==> src/rtl/sync_filter.sv <==
// Multi-channel input synchroniser with a per-channel consecutive-sample glitch
// filter and registered single-cycle rise/fall pulses.
module sync_filter #(
  parameter int unsigned      WIDTH   = 4,
  parameter int unsigned      FLOPS   = 2,
  parameter int unsigned      FILTER  = 8,
  parameter logic [WIDTH-1:0] RST_VAL = '0
) (
  input  logic             clk,
  input  logic             rstn,
  input  logic [WIDTH-1:0] data_in,
  output logic [WIDTH-1:0] sync_out,
  output logic [WIDTH-1:0] rise,
  output logic [WIDTH-1:0] fall,
  output logic             changed
);

  localparam int unsigned CNT_W = $clog2(FILTER + 1);

  if (WIDTH < 1) begin : g_bad_width
    $error("sync_filter: WIDTH must be at least 1");
  end
  if (FLOPS < 2) begin : g_bad_flops
    $error("sync_filter: FLOPS must be at least 2");
  end
  if (FILTER < 1) begin : g_bad_filter
    $error("sync_filter: FILTER must be at least 1");
  end

  logic [FLOPS-1:0][WIDTH-1:0] sync_q;
  logic [WIDTH-1:0]            s;

  logic [WIDTH-1:0]            level_q, level_d;
  logic [WIDTH-1:0][CNT_W-1:0] cnt_q, cnt_d;
  logic [WIDTH-1:0]            rise_q, rise_d;
  logic [WIDTH-1:0]            fall_q, fall_d;
  logic                        changed_q, changed_d;

  // Plain flop chain, stage 0 at the low end; no logic between stages.
  always_ff @(posedge clk or negedge rstn) begin
    if (!rstn) begin
      sync_q <= {FLOPS{RST_VAL}};
    end else begin
      sync_q <= {sync_q[FLOPS-2:0], data_in};
    end
  end

  assign s = sync_q[FLOPS-1];

  always_ff @(posedge clk or negedge rstn) begin
    if (!rstn) begin
      level_q   <= RST_VAL;
      cnt_q     <= '0;
      rise_q    <= '0;
      fall_q    <= '0;
      changed_q <= 1'b0;
    end else begin
      level_q   <= level_d;
      cnt_q     <= cnt_d;
      rise_q    <= rise_d;
      fall_q    <= fall_d;
      changed_q <= changed_d;
    end
  end

  // A new level is accepted only after FILTER consecutive disagreeing samples.
  always_comb begin
    level_d = level_q;
    cnt_d   = cnt_q;
    rise_d  = '0;
    fall_d  = '0;
    for (int i = 0; i < int'(WIDTH); i++) begin
      if (s[i] == level_q[i]) begin
        cnt_d[i] = '0;
      end else if (cnt_q[i] == CNT_W'(FILTER - 1)) begin
        level_d[i] = s[i];
        cnt_d[i]   = '0;
        rise_d[i]  = s[i] & ~level_q[i];
        fall_d[i]  = ~s[i] & level_q[i];
      end else begin
        cnt_d[i] = cnt_q[i] + CNT_W'(1);
      end
    end
    changed_d = |(rise_d | fall_d);
  end

  assign sync_out = level_q;
  assign rise     = rise_q;
  assign fall     = fall_q;
  assign changed  = changed_q;

endmodule

==> config.mk <==
export PLATFORM = asap7
export DESIGN_NAME = sync_filter
export DESIGN_NICKNAME = d
export VERILOG_FILES = /design/src/rtl/sync_filter.sv
export SDC_FILE = /design/constraint.sdc
export NUM_CORES = 1
export LEC_CHECK = 0
export BUFFER_PORTS_ARGS = -buffer_cell BUFx4_ASAP7_75t_R
export CORE_MARGIN = 1
export CORE_UTILIZATION = 50
export CORNER = TC
export CTS_BUF_LIST = BUFx8_ASAP7_75t_R
export CTS_CLUSTER_DIAMETER = 25
export DETAILED_ROUTE_END_ITERATION = 12
export PLACE_DENSITY = 0.72
export SLEW_MARGIN = 20
export SYNTH_ARGS = -nofsm -noshare
export SYNTH_HDL_FRONTEND = slang
export SYNTH_SLANG_ARGS = --single-unit
==> constraint.sdc <==
# times in ps, capacitances in fF
create_clock -name clk -period 205 [get_ports clk]
set_input_delay 30.75 -clock clk [delete_from_list [all_inputs] [get_ports clk]]
set_output_delay 30.75 -clock clk [all_outputs]
set_load 0.5 [all_outputs]
==> results_dict.tcl, run 1 <==
set metrics [dict create \
    status "finished clean" \
    htreeDepth 2 \
    clock_latency_ps 47 \
    io_buffer_count 18 \
    startpoint_type "flop" \
    fmax_mhz 5040 \
    wl_per_cell_um 1.279 \
    max-cap-violations 0 \
    start_util_pct 51.14 \
    switching_power_uw 175.2 \
    max_stage_delay_ps 68 \
    cp-end-kind "primary output" \
    drc 0 \
    synth_adder_area_share_pct 0 \
    ys_warn_count 1 \
    place.gp.congestion 0.4992 \
    grt_pass1_vias 1220 \
    yosys.area.top_type "DFFASRHQNx1" \
    cp_slowest_cell "DFFASRHQNx1" \
    final_hold_viol_count 0 \
    fill_cells 212 \
    dp_hpwl_um 230.8 \
    synth_top_cell_area_share_pct 64.78 \
    netlist_area_sq_um 21.65 \
    critical_path_arrival_ps 168 \
    combPwrFrac_pct 29.0 \
    setup_violations 0 \
    crit_buf_inv 2 \
    cp_cell_sequence "INVx1 > BUFx4" \
    cp_top_family "flip-flops" \
    period_needed_ps 198.4 \
    synthXorXnorAreaFrac_pct 5.926 \
    cp_max_fo 3 \
    relSlewSlack_pct 71.81 \
    area_growth_pct 29.83 \
    vias_per_cell 5.283 \
    drt.antenna.violating_nets 0 \
    cts_root_buf "BUFx8" \
    wl_um 307 \
    grt_pass1_wl_um 544 \
    power.share.switching_pct 31.03 \
    n_antenna_cell 0 \
    die_y_um 8.580 \
    synth-compound-area-share_pct 5.118 \
    die_area_sq_um 73.62 \
    worstMarginPinSlew_ps 90.20 \
    cts_buffer_depth 2 \
    drive_gt1_share_pct 29.17 \
    seq_area_frac_synth_pct 64.78 \
    rows 24 \
    synth.area.top_cells "DFFASRHQNx1 65%, XOR2x2 5.9%, INVx1 5.1%, AND2x2 4.8%, AND4x1 3.3%" \
    drtPass1Iterations 2 \
    finalPower_uw 564.6 \
    clkPwrFrac_pct 27.0 \
    drv_slew 0 \
    post-route-period-util_pct 96.78 \
    p_seq_share_pct 44.0 \
    hp-class "input pin to flop" \
    synthSimpleGateAreaFrac_pct 18.92 \
    synth_ff_type "DFFASRHQNx1" \
    io_pins 19 \
    synth_most_common_cell "DFFASRHQNx1" \
    core_area_sq_um 42.34 \
    peakVddDrop_mv 3.966 \
    grt_start_max_net_pins 38 \
    p_int_uw 389.3 \
    finClkSkew_ps 2.413 \
    overflow 0 \
    whs_ps 8.767 \
    synth_comb_area_leader "simple AND/OR/NAND/NOR gates" \
    via_count 1268 \
    ys_types 14 \
    pwr_density_cell_mw_per_mm2 20080 \
    die_w_um 8.580 \
    clock_sinks 37 \
    rsz0062_at_grt "no" \
    fin_setup_tns_ps 0 \
    crit_type "flop to primary output" \
    async_flop_share_pct 100.0 \
    pre_cts_slack_ps 18.73 \
    syn_area_per_cell_sq_um 0.1775 \
    worst_ep_required_time_ps 174 \
    numCtsBuffers 5 \
    fin_ws_ps 6.601 \
    synth_seq_cells 37 \
    num-nets-final 197 \
    cts.clk_slew.worst_paths_ps 15 \
    netlist_instances 122 \
    p_leak_nw 18.15 \
    grt_use_total_pct 5.845 \
    first_iter_violations 6 \
    synth_common_cells "37 x DFFASRHQNx1, 25 x INVx1, 12 x AND2x2" \
    cts_tree "built" \
]
[flip-flops by register name, summed over array words and instances (netlist names)]
name / flops
cnt_q: 16
fall: 4
rise: 4
s: 4
sync_out: 4
sync_q: 4
changed: 1
[worst register-to-register path, delay by kind of cell, from the launching register on]
kind	cells	stage delay (ps)
xor+xnor	1	48
flops	1	72
simple gates	1	21
compound gates	1	33
[metal layers]
layer / part of all wire, % / track usage [%] / routed length [um] / up-vias
M5: 4.2 / 2.874 / 13 / 0
M2: 36 / 12.01 / 112 / 701
M1: - / - / - / 492
M6: 0 / 0 / 0 / 0
M4: 8.5 / 2.798 / 26 / 14
M7: 0 / 0 / 0 / -
M3: 50 / 11.14 / 155 / 61
[logic make-up after synthesis]
kind of cell,count (synthesis)
AOI/OAI and AO/OA,10
xor gates and xnor gates,8
buffers and inverters,25
DFF,37
other,1
and+or+nand+nor,41
[placed cells by master, fill, tap and decap left out, drive strengths merged]
master | netlist | final
OR2 | 1 | 1
AND4 | 8 | 8
OR3 | 8 | 8
AND2 | 12 | 12
NOR3 | 4 | 4
OAI21 | 4 | 4
BUF | 0 | 31
TIEHI | 1 | 37
XOR2 | 8 | 8
AO33 | 2 | 2
AND3 | 8 | 8
AO21 | 4 | 4
DFFASRHQN | 37 | 37
INV | 25 | 28
[final cells by class]
class	instances	area (sq um)	share of cell area, %
clock buffers	5	0.8748	3.112
inverters	25	1.108	3.942
well taps	48	1.400	4.979
multi-input cells	59	6.488	23.08
repair buffers	26	2.464	8.766
tie cells	37	1.618	5.757
flip-flops and latches	37	14.03	49.90
clock inverters	3	0.1312	0.4668
[timing repair]
action                                 CTS  global route
setup endpoints to repair                0             1
endpoints found under the hold margin    9             0
hold buffers                             5             0
gates resized for setup                  0             1
setup buffers                            0             0
[power by group through the flow]
stage	Sequential [mW]	Clock, mW	Combinational (mW)
final	0.249	0.152	0.164
after global routing	0.252	0.161	0.172
after CTS	0.248	0.155	0.164
after detailed placement	0.252	0	0.162
after global placement	0.249	0	0.156
after floorplan	0.253	0	0.112
[path summary, 6_finish.rpt]
check | startpoint | endpoint | slack (ps) | cells past startpoint
max | sync_out[0] | sync_out[0] | 7 | 2
min | data_in[2] | sync_q[2] | 9 | 2
max reg2reg | sync_out[2] | changed | 15 | 3
min reg2reg | sync_q[1] | s[1] | 47 | 1
max in group asynchronous | rstn | rise[2] | 165 | 2
min in group asynchronous | rstn | cnt_q[10] | 12 | 2
[metrics by stage]
| step | area [sq um] | cells | util [%] |
|---|---|---|---|
| 4_1_cts | 28.10 | 240 | 66.36 |
| 5_1_grt | 28.11 | 240 | 66.39 |
| 3_3_place_gp | 26.73 | 227 | 63.12 |
| 2_1_floorplan | 23.23 | 158 | - |
| 3_5_place_dp | 26.73 | 227 | 63.12 |
| 6_report | 28.11 | 240 | 66.39 |
No activity file was read; power rests on OpenSTA's default activity.
==> run 2, diff against run 1 <==
--- a/config.mk
+++ b/config.mk
@@ -5,6 +5,7 @@
 export SDC_FILE = /design/constraint.sdc
 export NUM_CORES = 1
 export LEC_CHECK = 0
+export ABC_AREA = 1
 export BUFFER_PORTS_ARGS = -buffer_cell BUFx4_ASAP7_75t_R
 export CORE_MARGIN = 1
 export CORE_UTILIZATION = 50
@@ -12,7 +13,9 @@
 export CTS_BUF_LIST = BUFx8_ASAP7_75t_R
 export CTS_CLUSTER_DIAMETER = 25
 export DETAILED_ROUTE_END_ITERATION = 12
+export GPL_TIMING_DRIVEN = 1
 export PLACE_DENSITY = 0.72
+export SETUP_SLACK_MARGIN = 30.0
 export SLEW_MARGIN = 20
 export SYNTH_ARGS = -nofsm -noshare
 export SYNTH_HDL_FRONTEND = slang
==> run 2 against run 1 <==
  * The flow now finishes with violations (hold timing)
  * Combinational power up 65%
  * Critical path depth is 1 higher
  * Final cell count grew 9.6%
  * Die area is 4.4% higher
  * Critical path type unchanged
  * Worst setup slack better by 7.2 ps
  * Flip-flop and latch count is the same
  * First-iteration DRC count grew to 2.8 times the previous value
  * Worst hold slack worse by 9.4 ps
  * Fmax rose by 3.8%
  * Highest routed layer unchanged
  * Non-clock buffer count increased by 13
==> results_dict.tcl, run 2 <==
set metrics [dict create \
    cp-end-kind "primary output" \
    rrSetupSlack_ps 22 \
    first_iter_violations 17 \
    netlist_instances 132 \
    rr_worst_depth 5 \
    io_buffer_count 18 \
    grtUsagem4_pct 1.769 \
    whs_ps -0.6087 \
    async_flop_share_pct 100.0 \
    die_y_um 8.768 \
    cp_top_family "flip-flops" \
    clock_sinks 37 \
    synth_most_common_cell "DFFASRHQNx1" \
    synthXorXnorAreaFrac_pct 3.055 \
    max-cap-violations 0 \
    pwr_density_cell_mw_per_mm2 22310 \
    synth_comb_area_leader "simple AND/OR/NAND/NOR gates" \
    place.gp.congestion 0.4753 \
    drtPass1Iterations 3 \
    drive_gt1_share_pct 37.21 \
    fin_area_sq_um 30.71 \
    fill_cells 221 \
    synth_common_cells "37 x DFFASRHQNx1, 17 x INVx1, 11 x INVx2, 11 x NOR2x2, 9 x NOR2x1" \
    grt_start_max_net_pins 38 \
    die_area_sq_um 76.88 \
    cp_cell_sequence "BUFx3 > INVx3 > BUFx6f" \
    ys_warn_count 1 \
    busiest_layer "M3" \
    syn_area_per_cell_sq_um 0.1735 \
    ys_types 18 \
    cp_slowest_cell "DFFASRHQNx1" \
    yosys.area.top_type "DFFASRHQNx1" \
    synth.area.top_cells "DFFASRHQNx1 61%, NOR2x2 7.0%, NOR2x1 3.4%, INVx1 3.2%, NAND2x2 3.2%" \
    finClkSkew_ps 2.048 \
    synth_adder_area_share_pct 0 \
    fmax_mhz 5231 \
    critical_path_arrival_ps 160 \
    p_leak_nw 22.02 \
    drt.antenna.violating_nets 0 \
    overflow 0 \
    worst_ep_required_time_ps 174 \
    period_needed_ps 191.2 \
    startpoint_type "flop" \
    grt_pass1_vias 1293 \
    synthSimpleGateAreaFrac_pct 24.57 \
    cts.clk_slew.worst_paths_ps 15 \
    grt_pass1_wl_um 548 \
    wl_um 312 \
    seq_area_sq_um 14.03 \
    cts_buffer_depth 2 \
    violations "hold timing" \
    peakVddDrop_mv 5.718 \
    multiInputGateArea_sq_um 7.377 \
    grt.m3_usage_pct 12.00 \
    synth_ff_type "DFFASRHQNx1" \
    synth-compound-area-share_pct 4.583 \
    seq_area_frac_synth_pct 61.23 \
    hp-class "input pin to async pin" \
    status "complete, but fails checks" \
    final_cell_mix "37 x DFFASRHQNx1, 37 x TIEHIx1, 20 x INVx1" \
    synth_top_cell_area_share_pct 61.23 \
    grt.m2_usage_pct 10.99 \
    relSlewSlack_pct 73.01 \
    grt_use_total_pct 5.610 \
    max_stage_delay_ps 63 \
    reg2reg_to "changed" \
    htreeDepth 2 \
    combPwrFrac_pct 39.6 \
    p_int_uw 440.7 \
    via_count 1295 \
    final_hold_viol_count 3 \
    clkPwrFrac_pct 22.4 \
    drc 0 \
    cp_max_fo 3 \
    rsz0062_at_grt "yes" \
    netlist_area_sq_um 22.91 \
    drv_slew 0 \
    crit_type "flop to primary output" \
    die_w_um 8.768 \
    area_growth_pct 34.06 \
    cts_root_buf "BUFx8" \
    num-nets-final 220 \
    top_register "cnt_q" \
    rows 24 \
    start_util_pct 52.79 \
    setup_violations 0 \
    power.share.switching_pct 35.66 \
    n_antenna_cell 0 \
    final_core_util_pct 70.77 \
    vias_per_cell 4.924 \
    fin_setup_tns_ps 0 \
    core_area_sq_um 43.39 \
    clock_latency_ps 47 \
    post-route-period-util_pct 93.25 \
    synth_seq_cells 37 \
    largest_register_ffs 16 \
    rr_startpoint "sync_out[3]" \
    io_pins 19 \
    cts_tree "built" \
    switching_power_uw 244.2 \
    place_area_sq_um 27.89 \
    p_seq_share_pct 38.0 \
    worstMarginPinSlew_ps 86.36 \
    dp_hpwl_um 222.9 \
    numCtsBuffers 5 \
    wl_per_cell_um 1.186 \
    crit_buf_inv 3 \
]
## run 2: cell count changes after synthesis, sizes merged, moves of 6 or more
cell	change
XOR2	-8
NOR2	+20
AND2	-8
OR3	-6
NAND2	+11
## run 2: cell type report
class	instances	area share, %
sequential	37	45.68
multi-input combinational	65	24.03
timing repair buffer	39	12.35
inverter	29	4.843
clock inverter	3	0.4274
clock buffer	5	2.849
tap	48	4.558
tie	37	5.271
## run 2: cell families (layout without fill, tap and decap cells)
family                    after synthesis  in the layout
and+or+nand+nor                        53             53
DFF                                    37             37
buffers and inverters                  29             76
AOI/OAI and AO/OA                       8              8
xor gates and xnor gates                4              4
other                                   1             37
## run 2: metal layers
metal  wire length [um]  vias up
M1                    -      515
M2                  112      715
M3                  170       51
M4                   17       14
M5                   11        0
M6                    0        0
M7                    0        -
## run 2: stage by stage
stage	worst slack (ps)	power (mW)	std cells	hold WS, ps
2_1_floorplan	26.14	0.4215	168	9.587
3_3_place_gp	27.15	0.4656	236	43.25
3_5_place_dp	23.42	0.4717	236	43.30
4_1_cts	14.13	0.6693	256	0.1465
5_1_grt	10.58	0.7097	263	0.1651
6_report	13.83	0.6849	263	-0.6087
## run 2: worst max-delay path by stage
stage,startpoint,end,slack [ps],depth (start not counted)
floorplan,sync_out[2],cnt_q[10],26,4
global placement,cnt_q[2],changed,27,5
detailed placement,cnt_q[2],changed,23,5
CTS,sync_out[2],sync_out[2],14,3
global route,sync_out[2],sync_out[2],11,3
finish,sync_out[2],sync_out[2],14,3
## run 2: power groups by stage
| stage | clock network [mW] | logic, mW | registers, mW |
|---|---|---|---|
| 2_1_floorplan | 0 | 0.149 | 0.273 |
| 3_3_place_gp | 0 | 0.194 | 0.272 |
| 3_5_place_dp | 0 | 0.197 | 0.274 |
| 4_1_cts | 0.157 | 0.250 | 0.263 |
| 5_1_grt | 0.162 | 0.285 | 0.262 |
| 6_report | 0.154 | 0.271 | 0.260 |
## run 2: repair_timing
action                                  in CTS  in global routing
gates resized for setup                     10                  0
hold buffers                                 4                  0
setup buffers                                8                  7
hold endpoints to repair                     4                  0
endpoints found under the setup margin       7                 22
pin swaps                                    0                  5
==> run 3, diff against run 2 <==
--- a/config.mk
+++ b/config.mk
@@ -14,7 +14,7 @@
 export CTS_CLUSTER_DIAMETER = 25
 export DETAILED_ROUTE_END_ITERATION = 12
 export GPL_TIMING_DRIVEN = 1
-export PLACE_DENSITY = 0.72
+export PLACE_DENSITY = 0.75
 export SETUP_SLACK_MARGIN = 30.0
 export SLEW_MARGIN = 20
 export SYNTH_ARGS = -nofsm -noshare
==> constraint.sdc (replaced) <==
# times in ps, capacitances in fF
create_clock -name clk -period 175 [get_ports clk]
set_input_delay 26.25 -clock clk [delete_from_list [all_inputs] [get_ports clk]]
set_output_delay 26.25 -clock clk [all_outputs]
set_load 0.5 [all_outputs]
==> run 3 against run 2 <==
  * The flow finishes with violations (setup timing)
  * Sequential share of layout area decreased by 3.6 points
  * Register-to-register slack got worse by 33 ps
  * Die area did not move
  * Final cell count is 8.7% higher
  * Clock skew rose by 0.36 ps
  * Critical path depth stayed put
  * Utilization grew 6.0 points
  * Global-route usage is 0.63 points higher
  * Wire length increased by 13%
  * Combinational power is 48% higher
  * Worst setup slack got worse by 26 ps
  * Power increased by 31%
  * Largest power group unchanged
==> results_dict.tcl, run 3 (synthesis gave the netlist of run 2 again) <==
set metrics [dict create \
    status "complete, but fails checks" \
    violations "setup timing" \
    io_buffer_count 18 \
    finClkSkew_ps 2.410 \
    core_area_sq_um 43.39 \
    grt_use_total_pct 6.245 \
    clock_latency_ps 47 \
    area_growth_pct 45.39 \
    drt.antenna.violating_nets 0 \
    max-cap-violations 0 \
    final_hold_viol_count 0 \
    pre_cts_slack_ps 1.336 \
    drive_gt1_share_pct 44.54 \
    place_area_sq_um 29.55 \
    multiInputGateArea_sq_um 7.494 \
    fill_cells 193 \
    die_y_um 8.768 \
    wl_per_cell_um 1.234 \
    worstHoldPathCells 2 \
    grt_pass1_vias 1424 \
    io_pins 19 \
    pwr_density_cell_mw_per_mm2 26940 \
    crit_type "flop to primary output" \
    num-nets-final 243 \
    cts_buffer_depth 2 \
    die_area_sq_um 76.88 \
    whs_ps 3.765 \
    period_needed_ps 187.5 \
    peakVddDrop_mv 5.606 \
    numCtsBuffers 5 \
    finalPower_uw 897.2 \
    first_iter_violations 25 \
    worstMarginPinSlew_ps 87.81 \
    die_w_um 8.768 \
    clock_sinks 37 \
    cts_tree "built" \
    cts_root_buf "BUFx8" \
    fin_area_sq_um 33.30 \
    startpoint_type "flop" \
    critical_path_arrival_ps 161 \
    largest_register_ffs 16 \
    drv_slew 0 \
    fin_ws_ps -12.46 \
    final_core_util_pct 76.75 \
    drc 0 \
    final_cell_mix "37 x DFFASRHQNx1, 37 x TIEHIx1, 36 x BUFx3" \
    htreeDepth 2 \
    cp_max_fo 2 \
    place.gp.congestion 0.4816 \
    start_util_pct 52.79 \
    cts.clk_slew.worst_paths_ps 15 \
    seq_area_sq_um 14.03 \
    grt_start_max_net_pins 38 \
    drtPass1Iterations 2 \
    relSlewSlack_pct 72.56 \
    post-route-period-util_pct 107.1 \
    worst_ep_required_time_ps 149 \
    setup_violations 13 \
    rsz0062_at_grt "yes" \
    n_antenna_cell 0 \
    dp_hpwl_um 246.3 \
    dpl.cell_count 255 \
    rr_worst_depth 5 \
    fmax_mhz 5335 \
    overflow 0 \
    vias_per_cell 5.045 \
    fin_setup_tns_ps -103.1 \
    cp-end-kind "primary output" \
    via_count 1443 \
    hp-class "input pin to flop" \
    instances_no_fill 286 \
    p_leak_nw 27.11 \
    grt_pass1_wl_um 613 \
    top_register "cnt_q" \
    rows 24 \
    wl_um 353 \
]
==> run 3: where the power goes <==
group	internal, mW	switching [mW]	total (mW)
clock	0.119	0.0836	0.203
combinational	0.219	0.180	0.400
sequential	0.250	0.0443	0.295
total	0.589	0.308	0.897
==> run 3: final timing paths <==
kind	start	endpoint	slack (ps)
worst max-delay path	sync_out[2]	sync_out[2]	-12
worst min register to register	sync_q[3]	s[3]	45
worst min-delay path	data_in[1]	sync_q[1]	4
min in group asynchronous	rstn	cnt_q[15]	8
worst max register to register	sync_out[2]	cnt_q[10]	-11
max in group asynchronous	rstn	cnt_q[10]	142
==> run 3: worst max-delay path, cell delays in order (launching register included) <==
cell	delay [ps]
DFFASRHQNx1	64
BUFx3	27
INVx3	9
BUFx6f	15
==> run 3: final cells by class <==
| cell class | instances | share of cell area [%] |
|---|---|---|
| tie cells | 37 | 4.860 |
| clock buffers | 6 | 3.152 |
| well taps | 48 | 4.203 |
| inverters | 29 | 4.510 |
| multi-input cells | 65 | 22.50 |
| flip-flops and latches | 37 | 42.12 |
| clock inverters | 2 | 0.3503 |
| repair buffers | 62 | 18.30 |
==> run 3: repair_timing <==
action,in CTS,in global routing
setup buffers,15,3
hold buffers,5,0
setup endpoints to repair,42,42
hold endpoints to repair,41,0
resized for setup,19,6
pin swaps,21,4
==> run 3: routing by layer <==
metal | vias to the layer above | track usage [%] | routed length (um)
M4 | 9 | 2.681 | 27
M6 | 0 | 0 | 0
M7 | - | 0 | 0
M1 | 562 | - | -
M3 | 56 | 13.40 | 198
M2 | 816 | 12.62 | 120
M5 | 0 | 1.684 | 6
